[src/rtl/i2s_pkg.sv]
// i2s_pkg: shared defaults and types for the I2S transmit path.
//   I2S_SLOT_W   - BCLK periods per channel slot
//   I2S_DATA_W   - sample width
//   sample_t     - one mono sample
//   bitcnt_t     - bit position within a two-slot frame
package i2s_pkg;

    localparam int I2S_SLOT_W   = 32;
    localparam int I2S_DATA_W   = 16;
    localparam int I2S_BITCNT_W = $clog2(2 * I2S_SLOT_W);

    typedef logic [I2S_DATA_W-1:0]   sample_t;
    typedef logic [I2S_BITCNT_W-1:0] bitcnt_t;

endpackage

[src/rtl/i2s_tx_bclk_gen.sv]
// i2s_bclk_gen: divides clk into the I2S bit-clock phase and reports its
// transitions as single-cycle strobes, asserted in the cycle whose closing
// clk edge flips the phase.
//   clk  - system clock
//   rst  - synchronous active-high reset (phase low, count 0)
//   rise - phase goes 0->1 at the coming clk edge
//   fall - phase goes 1->0 at the coming clk edge
module i2s_bclk_gen #(
    parameter int BCLK_DIV = 4
) (
    input  logic clk,
    input  logic rst,
    output logic rise,
    output logic fall
);

    localparam int CW = (BCLK_DIV > 1) ? $clog2(BCLK_DIV) : 1;

    logic [CW-1:0] cnt;
    logic          phase;
    logic          tc;

    assign tc   = (cnt == CW'(BCLK_DIV - 1));
    assign rise = tc && !phase;
    assign fall = tc &&  phase;

    always_ff @(posedge clk) begin
        if (rst) begin
            cnt   <= '0;
            phase <= 1'b0;
        end else if (tc) begin
            cnt   <= '0;
            phase <= ~phase;
        end else begin
            cnt   <= cnt + 1'b1;
        end
    end

endmodule

[src/rtl/i2s_tx.sv]
// i2s_tx: I2S transmitter for mono samples. Accepts samples over a
// valid/ready handshake into a one-entry buffer and sends each frame's
// sample MSB-first in both the left and right slots, one BCLK after the
// word-select edge. All pin outputs move on BCLK falling edges.
//   clk_i, rst_i      - clock, synchronous active-high reset
//   sample_i          - two's-complement sample
//   sample_valid_i    - sample_i valid
//   sample_ready_o    - holding buffer empty
//   frame_start_o     - pulse when a new frame latches
//   underrun_o        - pulse when a frame starts with an empty buffer
//   bclk_o, lrclk_o, sdata_o - I2S pins (lrclk_o: 0 = left, 1 = right)
// Build option: I2S_TX_MUTE_ON_UNDERRUN_EN sends zeros on underrun frames
// instead of repeating the last sample.
module i2s_tx
    import i2s_pkg::*;
#(
    parameter int BCLK_DIV = 4,
    parameter int SLOT_W   = I2S_SLOT_W,
    parameter int DATA_W   = I2S_DATA_W
) (
    input  logic              clk_i,
    input  logic              rst_i,
    input  logic [DATA_W-1:0] sample_i,
    input  logic              sample_valid_i,
    output logic              sample_ready_o,
    output logic              frame_start_o,
    output logic              underrun_o,
    output logic              bclk_o,
    output logic              lrclk_o,
    output logic              sdata_o
);

    localparam int            BW       = $clog2(2 * SLOT_W);
    localparam logic [BW-1:0] LAST_BIT = BW'(2 * SLOT_W - 1);
    localparam logic [BW-1:0] RIGHT_P0 = BW'(SLOT_W);

    logic              bclk_rise;
    logic              bclk_fall;
    logic [BW-1:0]     bit_cnt;
    logic [BW-1:0]     bit_nxt;
    logic              frame_ev;
    logic              slot_ev;
    logic              full;
    logic [DATA_W-1:0] buffer;
    logic [DATA_W-1:0] frame;
    logic [DATA_W-1:0] frame_nxt;
    logic [DATA_W-1:0] last;
    logic [DATA_W-1:0] shreg;
    logic [DATA_W-1:0] underrun_val;

    i2s_bclk_gen #(
        .BCLK_DIV(BCLK_DIV)
    ) u_bclk (
        .clk  (clk_i),
        .rst  (rst_i),
        .rise (bclk_rise),
        .fall (bclk_fall)
    );

    assign sample_ready_o = !full;

`ifdef I2S_TX_MUTE_ON_UNDERRUN_EN
    assign underrun_val = '0;
`else
    assign underrun_val = last;
`endif

    always_comb begin
        bit_nxt   = (bit_cnt == LAST_BIT) ? '0 : bit_cnt + 1'b1;
        frame_ev  = bclk_fall && (bit_nxt == '0);
        // Each slot reloads the shifter, so left and right carry the same frame.
        slot_ev   = bclk_fall && ((bit_nxt == '0) || (bit_nxt == RIGHT_P0));
        frame_nxt = frame;
        if (frame_ev)
            frame_nxt = full ? buffer : underrun_val;
    end

    always_ff @(posedge clk_i) begin
        if (rst_i) begin
            bclk_o        <= 1'b0;
            lrclk_o       <= 1'b0;
            sdata_o       <= 1'b0;
            frame_start_o <= 1'b0;
            underrun_o    <= 1'b0;
            bit_cnt       <= LAST_BIT;
            full          <= 1'b0;
            buffer        <= '0;
            frame         <= '0;
            last          <= '0;
            shreg         <= '0;
        end else begin
            frame_start_o <= frame_ev;
            underrun_o    <= frame_ev && !full;

            if (bclk_rise)
                bclk_o <= 1'b1;
            else if (bclk_fall)
                bclk_o <= 1'b0;

            if (bclk_fall) begin
                bit_cnt <= bit_nxt;
                lrclk_o <= (bit_nxt >= RIGHT_P0);
                if (slot_ev) begin
                    // Slot bit 0 is the one-BCLK I2S delay.
                    sdata_o <= 1'b0;
                    shreg   <= frame_nxt;
                end else begin
                    // Zero fill past the LSB gives the trailing zeros.
                    sdata_o <= shreg[DATA_W-1];
                    shreg   <= shreg << 1;
                end
            end

            frame <= frame_nxt;

            // A full buffer blocks accepts, so drain and accept never overlap.
            if (frame_ev && full) begin
                last <= buffer;
                full <= 1'b0;
            end else if (sample_valid_i && !full) begin
                buffer <= sample_i;
                full   <= 1'b1;
            end
        end
    end

endmodule
[config.mk]
export PLATFORM = asap7
export DESIGN_NAME = i2s_tx
export DESIGN_NICKNAME = d
export VERILOG_FILES = /design/src/rtl/i2s_pkg.sv /design/src/rtl/i2s_tx_bclk_gen.sv /design/src/rtl/i2s_tx.sv
export SDC_FILE = /design/constraint.sdc
export NUM_CORES = 1
export LEC_CHECK = 0
export ABC_CLOCK_PERIOD_IN_PS = 555
export BUFFER_PORTS_ARGS = -buffer_cell BUFx3_ASAP7_75t_R
export CAP_MARGIN = 20
export CORE_MARGIN = 1
export CORE_UTILIZATION = 45
export CORNER = WC
export DETAILED_ROUTE_END_ITERATION = 10
export GPL_ROUTABILITY_DRIVEN = 0
export GPL_TIMING_DRIVEN = 0
export PLACE_DENSITY_LB_ADDON = 0.08
export SYNTH_ARGS = -nofsm -noshare
export SYNTH_HDL_FRONTEND = slang
export SYNTH_SLANG_ARGS = --single-unit
[constraint.sdc]
# times in ps, capacitances in fF
create_clock -name clk_i -period 555 [get_ports clk_i]
set_clock_uncertainty 15 [all_clocks]
set_input_delay 55.5 -clock clk_i [delete_from_list [all_inputs] [get_ports clk_i]]
set_output_delay 55.5 -clock clk_i [all_outputs]
set_load 0.5 [all_outputs]
==> metrics.cfg, run 1 <==
[run_status]
status = finished clean

[pwr]
power_leakage_uw = 0.865
total_power_uw = 271
pwr_density_cell_mw_per_mm2 = 4340
worst_ir_drop_vdd_mv = 3.78

[place]
numPortBuffers = 24
dpl.hpwl_um = 743
dp.cells = 544

[worst_setup_path]
crit_path_start = u_bclk.cnt[0]
rr_endpoint = last[14]
arrival_ps = 543
criticalPathCategory = reg2reg
ff2ff_path_depth = 8
slowest_delay_ps = 115
slowest_stage = DFFHQNx1
reg2reg_slack_ps = 73
cp-endpoint = last[14]
crit_chain = OR5x1, BUFx6f, OR3x1, BUFx6f, BUFx12f, NAND2x1, OA211x2, BUFx3
path_depth = 8
end_kind = register
path_buf_inv = 4
reg2reg_from = u_bclk.cnt[0]
cp_top_family = simple AND/OR/NAND/NOR gates
crit_required_ps = 616
startpoint_type = register
crit_fanout = 10
crit_path_frequent_cell = BUFx6f

[routing]
vias = 3595
drtIter0Drc = 49
ant_nets = 0
firstDrtPassIters = 3
wl_um = 980
drc = 0
viasPerCell = 6.42
wl_per_cell_um = 1.75

[timing]
hold_violations = 0
worstMarginPinSlew_ps = 117
drv_slew = 0
max-slew-margin-rel_pct = 63.4
finalSetupViolations = 0
fin_tns_setup_ps = 0
fmax_mhz = 2070
rsz0062_at_grt = no
fin_crit_sh_pct = 86.9
period_needed_ps = 482

[grt]
grt_max_degree = 14
grt_util_all_layers_pct = 7.35
grt_first_pass_wirelength_um = 1650
grt_overflow = 0
grt_pass1_vias = 3393

[clocking]
cts_resized = 0
cts.clk_slew.worst_paths_ps = 38
clk_latency_ps = 95
cts_max_path_buffers = 2
cts.sinks = 79
cts_tree = built
cts_setup_buffers = 0
cts_buffers = 9
ctsHoldBuffers = 0
cts-root-buf = BUFx4
htree_levels = 3

[synthesis]
yosysWarningCount = 1
syn_inst = 440
seq_area_frac_synth_pct = 41.3
avgSynthCellArea_sq_um = 0.127
syn_nets = 459
ys_ff_latch = 79
syn_area_sq_um = 55.7
synth.distinct_cells = 23

[finish]
finalNonFillerCells = 560
drive_gt1_share_pct = 44.0
final_common_cell = DFFHQNx1
fill_cells = 649
antenna_cells = 0
multi_input_area_sq_um = 25.1
seq_area_sq_um = 23.0
final_cell_mix = DFFHQNx1 (79), NAND2x1 (65), OA211x2 (60)
syn2layout_area_growth_pct = 11.9
fin_nets = 494

[die]
fp.coreArea_sq_um = 120
dieArea_sq_um = 172
io_pins = 25
die-height_um = 13.1
rows = 40
start_util_pct = 46.6
die_x_um = 13.1

[run]
max_cap_violations = 0

[hold_path]
hp-class = in2reg

[worst min path at each step]
stage / start / to / slack [ps] / cells after the start
floorplan: shreg[15] / shreg[15] / 74 / 2
global placement: shreg[15] / shreg[15] / 77 / 2
detailed placement: shreg[12] / shreg[12] / 78 / 2
CTS: sample_valid_i / full / 12 / 3
global route: sample_i[15] / buffer[15] / 7 / 3
finish: sample_i[13] / buffer[13] / 15 / 3
[layout make-up]
type,instances,area share (%)
buffer,74,9.70
clock buffer,14,3.27
clock inverter,2,0.280
inverter,35,2.45
multi-input combinational,252,40.3
sequential,79,36.9
tap,80,3.74
timing repair buffer,24,3.37
[stage by stage]
step	util, %	hold slack (ps)	setup slack (ps)	area, sq um
finish	52.2	15.4	72.6	62.4
global placement	50.3	76.9	78.4	60.2
global route	52.2	6.61	59.1	62.4
floorplan	-	74.5	99.0	55.7
CTS	52.2	12.4	72.4	62.4
detailed placement	50.3	77.8	77.8	60.2
[where the power goes]
part	internal (uW)	leakage, uW	switching [uW]
Clock	57.4	0.0413	46.1
Sequential	136	0.209	3.16
Combinational	15.0	0.614	12.4
Total	208	0.865	61.7
[flip-flops by register name, indices dropped and copies added, names as in the netlist, 2 cells and up]
signal	flops
bit_cnt	6
buffer	16
frame	16
last	16
shreg	16
u_bclk.cnt	2
[synth_stat cells]
cell,instances,share of area (%)
INVx1,35,2.7
XOR2x2,1,0.29
NAND2x1,65,10
OR5x1,1,0.21
OA21x2,3,0.55
OR3x1,23,3.6
OR4x1,4,0.73
OR2x2,11,1.7
AO21x1,33,5.2
BUFx6f,4,1.0
AOI21x1,6,1.3
BUFx12f,1,0.47
AND3x1,1,0.16
DFFHQNx1,79,41
BUFx2,57,7.5
AND2x2,18,2.8
OA211x2,60,13
NOR3x1,2,0.58
XNOR2x2,3,0.86
BUFx3,12,1.9
NOR2x1,2,0.31
NOR2x2,1,0.26
OAI21x1,18,3.8
[worst register-to-register path: stages, from the launching register on]
cell and delay (ps):
DFFHQNx1 115, OR5x1 88, BUFx6f 37, OR3x1 52, BUFx6f 39, BUFx12f 37, NAND2x1 16, OA211x2 41
BUFx3 24
[cell families (layout without fill, tap and decap cells)]
| kind of cell | after synthesis | in the layout | share of synthesized area (%) |
|---|---|---|---|
| compound gates | 120 | 120 | 23.3 |
| xor+xnor | 4 | 4 | 1.15 |
| buf+inv | 109 | 149 | 13.6 |
| flops | 79 | 79 | 41.3 |
| simple gates | 128 | 128 | 20.6 |
[per-layer routing]
layer	track usage (%)	vias to the layer above	wire, um
M4	2.94	19	61
M1	-	1501	-
M5	1.77	0	16
M3	14.9	133	485
M7	0	-	0
M2	16.1	1942	416
M6	0	0	0
No activity file was read; power rests on OpenSTA's default activity.
==> inputs of run 2 (changes only) <==
--- a/config.mk
+++ b/config.mk
@@ -5,7 +5,7 @@
 export SDC_FILE = /design/constraint.sdc
 export NUM_CORES = 1
 export LEC_CHECK = 0
-export ABC_CLOCK_PERIOD_IN_PS = 555
+export ABC_CLOCK_PERIOD_IN_PS = 390
 export BUFFER_PORTS_ARGS = -buffer_cell BUFx3_ASAP7_75t_R
 export CAP_MARGIN = 20
 export CORE_MARGIN = 1
@@ -17,4 +17,6 @@
 export PLACE_DENSITY_LB_ADDON = 0.08
 export SYNTH_ARGS = -nofsm -noshare
 export SYNTH_HDL_FRONTEND = slang
+export SYNTH_HIERARCHICAL = 1
+export SYNTH_MINIMUM_KEEP_SIZE = 0
 export SYNTH_SLANG_ARGS = --single-unit
==> constraint.sdc (replaced) <==
# times in ps, capacitances in fF
create_clock -name clk_i -period 390 [get_ports clk_i]
set_clock_uncertainty 15 [all_clocks]
set_input_delay 39 -clock clk_i [delete_from_list [all_inputs] [get_ports clk_i]]
set_output_delay 39 -clock clk_i [all_outputs]
set_load 0.5 [all_outputs]
==> metrics.cfg, run 2 <==
[run_status]
status = finished, violations left
violations = setup timing

[synthesis]
syn_inst = 411
ys_ff_latch = 79
avgSynthCellArea_sq_um = 0.135
yosys.cell_count.top_type = DFFHQNx1
ys_top_cells_by_area = DFFHQNx1 (42%), NAND2x1 (11%), OA211x2 (8.2%), OA21x2 (7.0%), BUFx2 (6.3%)
synth.distinct_cells = 27
synth-async-reset-ratio_pct = 0
seq_area_frac_synth_pct = 41.5
yosysWarningCount = 33
ys.flop_type = DFFHQNx1
syn_nets = 430
syn_area_sq_um = 55.4
yosys.area.top_type = DFFHQNx1
synth_top_cell_area_share_pct = 41.5
ys_top_cells_by_count = DFFHQNx1 (79), NAND2x1 (68), BUFx2 (48)

[worst_setup_path]
arrival_ps = 475
ff2ff_path_depth = 6
crit_fanout = 8
end_kind = register
criticalPathCategory = reg2reg
startpoint_type = register
crit_required_ps = 460

[run]
max_cap_violations = 0

[timing]
setup_slack_ps = -15.0
rsz0062_at_grt = yes
fin_tns_setup_ps = -458
fmax_mhz = 2470
worstMarginPinSlew_ps = 151
hold_violations = 0
finalSetupViolations = 43
period_needed_ps = 405
max-slew-margin-rel_pct = 52.7
fin_crit_sh_pct = 104
drv_slew = 0

[pwr]
total_power_uw = 361
power.switching_uw = 87.0
internal_power_uw = 273
pwr-share-seq_pct = 54.9
power_frac_comb_pct = 12.9
power_leakage_uw = 0.948
p_sw_share_pct = 24.1
pwr_density_cell_mw_per_mm2 = 5480
worst_ir_drop_vdd_mv = 3.40
pwr-share-clk_pct = 32.2

[die]
rows = 40
start_util_pct = 46.4
die-height_um = 13.1
die_x_um = 13.1
fp.coreArea_sq_um = 120
dieArea_sq_um = 172
io_pins = 25

[clocking]
cts.sinks = 79
cts_buffers = 9
htree_levels = 3
cts_tree = built
cts-root-buf = BUFx4
cts.clk_slew.worst_paths_ps = 35
cts_max_path_buffers = 2
clk_latency_ps = 93

[grt]
grt_util_all_layers_pct = 7.55
grt_pass1_vias = 3384
grt_overflow = 0
grt_first_pass_wirelength_um = 1620
grt_max_degree = 13

[routing]
firstDrtPassIters = 3
top_layer_used = M5
wl_per_cell_um = 1.77
viasPerCell = 6.40
drc = 0
vias = 3588
ant_nets = 0
route.m3.wl_um = 486
wl_um = 991
m4WireLength_um = 50
drtIter0Drc = 62
routedLengthm2_um = 429

[place]
numPortBuffers = 24
dp.cells = 515
dpl.hpwl_um = 674

[finish]
final_util_pct = 55.1
drive_gt1_share_pct = 52.6
fin_nets = 495
syn2layout_area_growth_pct = 18.8
final_common_cell = DFFHQNx1
antenna_cells = 0
seq_area_sq_um = 23.0
multi_input_area_sq_um = 26.3
finalNonFillerCells = 561
fill_cells = 623
final_cell_mix = DFFHQNx1 (79), BUFx2 (70), NAND2x1 (55)

[hold_path]
min_path_cells = 5
hp-class = in2reg

[run 2: final cells by class]
class / count / share of cell area (%)
Tap cell: 80 / 3.54
Clock buffer: 14 / 2.28
Clock inverter: 2 / 0.221
Sequential cell: 79 / 35.0
Buffer: 44 / 6.55
Inverter: 22 / 1.53
Timing Repair Buffer: 79 / 11.0
Multi-Input combinational cell: 241 / 39.9
[run 2: cell families after synthesis]
| kind of cell | after synthesis | share of synthesized area (%) |
|---|---|---|
| compound gates | 124 | 26.6 |
| simple gates | 113 | 18.3 |
| buf+inv | 91 | 12.4 |
| flops | 79 | 41.5 |
| xor+xnor | 4 | 1.18 |
[run 2: power by group through the flow]
stage / clock (uW) / sequential (uW) / combinational (uW)
final: 116 / 198 / 46.4
after global routing: 125 / 198 / 49.0
after CTS: 119 / 198 / 45.6
after detailed placement: 0 / 206 / 41.0
after global placement: 0 / 206 / 40.9
after floorplan: 0 / 206 / 32.9
[run 2: what timing repair did]
action                     CTS  global route
hold buffers                19             2
setup buffers               17            10
pin swaps                   24             8
gates cloned                 5             2
setup endpoints to repair   59            54
hold endpoints to repair    25             5
resized for setup           33            21
[run 2: final timing paths]
path | end | slack (ps) | from
worst max-delay path | last[5] | -15 | bit_cnt[4]
worst min-delay path | last[0] | 23 | rst_i
worst max register to register | last[5] | -15 | bit_cnt[4]
worst min register to register | last[6] | 59 | last[6]
[run 2: layer usage]
| layer | up-vias | GRT usage, % |
|---|---|---|
| M4 | 21 | 2.23 |
| M3 | 114 | 14.7 |
| M5 | 0 | 2.72 |
| M7 | - | 0 |
| M2 | 1963 | 17.4 |
| M6 | 0 | 0 |
| M1 | 1490 | - |
[run 2: metrics by stage]
stage          area, sq um  worst slack (ps)  hold WS [ps]
2_1_floorplan         55.6             -39.0          18.2
3_3_place_gp          60.1             -60.1          57.3
3_5_place_dp          60.1             -58.8          57.8
4_1_cts               64.7             -14.7         0.474
5_1_grt               65.9             -24.8          19.1
6_report              65.9             -15.0          23.0
[run 2: worst max-delay path, cell delays in order (launching register included)]
cell and delay [ps]:
DFFHQNx1 89, OR5x1 90, OR3x1 62, BUFx6f 38
BUFx12f 28, NAND2x2 41, OAI22x1 32
==> inputs of run 3 (changes only) <==
--- a/config.mk
+++ b/config.mk
@@ -6,17 +6,15 @@
 export NUM_CORES = 1
 export LEC_CHECK = 0
 export ABC_CLOCK_PERIOD_IN_PS = 390
-export BUFFER_PORTS_ARGS = -buffer_cell BUFx3_ASAP7_75t_R
 export CAP_MARGIN = 20
 export CORE_MARGIN = 1
 export CORE_UTILIZATION = 45
 export CORNER = WC
 export DETAILED_ROUTE_END_ITERATION = 10
+export DONT_BUFFER_PORTS = 1
 export GPL_ROUTABILITY_DRIVEN = 0
 export GPL_TIMING_DRIVEN = 0
 export PLACE_DENSITY_LB_ADDON = 0.08
 export SYNTH_ARGS = -nofsm -noshare
 export SYNTH_HDL_FRONTEND = slang
-export SYNTH_HIERARCHICAL = 1
-export SYNTH_MINIMUM_KEEP_SIZE = 0
 export SYNTH_SLANG_ARGS = --single-unit
==> metrics.cfg, run 3 (synthesis results as in run 1) <==
[timing]
fmax_mhz = 2390
hold_violations = 0
finalSetupViolations = 41
whs_ps = 8.84
fin_crit_sh_pct = 107
worstMarginPinSlew_ps = 94.2
period_needed_ps = 418
drv_slew = 0
rsz0062_at_grt = yes
setup_slack_ps = -28.3
max-slew-margin-rel_pct = 70.6

[clocking]
cts_tree = built
cts.sinks = 79
cts_max_path_buffers = 2
clk_latency_ps = 94
cts.clk_slew.worst_paths_ps = 36
cts_buffers = 9
htree_levels = 3
cts-root-buf = BUFx4

[routing]
routedLengthm2_um = 471
vias = 3755
viasPerCell = 6.41
route.m3.wl_um = 539
wl_um = 1080
firstDrtPassIters = 2
ant_nets = 0
drtIter0Drc = 43
m4WireLength_um = 45
drc = 0
wl_per_cell_um = 1.84

[pwr]
power_leakage_uw = 0.970
worst_ir_drop_vdd_mv = 2.77
total_power_uw = 369
pwr_density_cell_mw_per_mm2 = 5590

[grt]
grt_max_degree = 13
grt_pass1_vias = 3495
grt_util_all_layers_pct = 7.76
grt_overflow = 0
grt_first_pass_wirelength_um = 1720

[place]
numPortBuffers = 0
dp.cells = 520
dpl.hpwl_um = 731
placed_area_sq_um = 58.6

[hold_path]
hp-class = in2reg

[finish]
drive_gt1_share_pct = 48.8
fin_area_sq_um = 66.0
finalNonFillerCells = 586
antenna_cells = 0
final_cell_mix = BUFx2 (80), DFFHQNx1 (79), OA211x2 (60)
fin_nets = 520
final_common_cell = BUFx2
syn2layout_area_growth_pct = 18.5

[die]
start_util_pct = 46.6
io_pins = 25
die-height_um = 13.1
fp.coreArea_sq_um = 120
die_x_um = 13.1
rows = 40
dieArea_sq_um = 172

[run_status]
status = finished, violations left
violations = setup timing

[worst_setup_path]
end_kind = register
crit_fanout = 8
startpoint_type = register
criticalPathCategory = reg2reg
arrival_ps = 477
crit_required_ps = 448

[run]
max_cap_violations = 0

==> run 3: cell types whose count changed in the layout (fill, tap and decap cells not counted), moves of 14 or more <==
cell      previous run  this run
OA211x2             39        60
OA21x2              38         3
OR3x1                5        23
BUFx3               36        19
INVx1               20        34
AOI211x1            15         0
OAI21x1              4        18
AO21x1               9        33
AND3x1              17         1
==> run 3: cell type report <==
class	count	area, sq um
Inverter	35	1.55
Tap cell	80	2.33
Fill cell	635	53.5
Multi-Input combinational cell	252	25.7
Clock inverter	1	0.0729
Clock buffer	15	1.75
Timing Repair Buffer	70	6.25
Buffer	54	5.34
Sequential cell	79	23.0
==> run 3: metal layers <==
metal	GRT usage [%]	part of all wire, %	up-vias
M5	2.59	2.1	0
M4	1.97	4.2	23
M3	15.5	50	107
M7	0	0	-
M1	-	-	1552
M2	17.8	44	2073
M6	0	0	0
==> run 3: final timing paths <==
| check | start | endpoint | slack (ps) | cells after the start |
|---|---|---|---|---|
| hold reg to reg | shreg[15] | shreg[15] | 79 | 2 |
| setup reg to reg | u_bclk.cnt[1] | last[11] | -28 | 7 |
| hold / removal | rst_i | bclk_o | 9 | 4 |
| setup / recovery | u_bclk.cnt[1] | last[11] | -28 | 7 |
==> run 3: where the power goes <==
part           internal (uW)  switching (uW)
registers                193            3.84
clock network           62.8            64.0
logic                   24.1            19.9
total                    280            87.8
==> run 3: repair_timing <==
item / in CTS / in global routing
gates cloned: 4 / 0
hold buffers: 29 / 7
resized for setup: 30 / 21
setup endpoints to repair: 66 / 44
hold endpoints to repair: 36 / 7
pin swaps: 19 / 17
setup buffers: 19 / 11
==> run 3: through the flow <==
| stage | setup slack, ps | utilization, % | TNS, ps |
|---|---|---|---|
| 2_1_floorplan | -60.2 | - | -1046 |
| 3_3_place_gp | -81.6 | 49.0 | -2296 |
| 3_5_place_dp | -81.0 | 49.0 | -2187 |
| 4_1_cts | -36.9 | 53.5 | -452 |
| 5_1_grt | -36.5 | 55.2 | -1154 |
| 6_report | -28.3 | 55.2 | -699 |
==> run 3: worst max-delay path, stage by stage (launching register included) <==
cell	delay, ps
DFFHQNx1	87
OR5x1	81
BUFx6f	34
OR3x1	46
BUFx6f	39
BUFx12f	35
NAND2x2	14
OA211x2	41
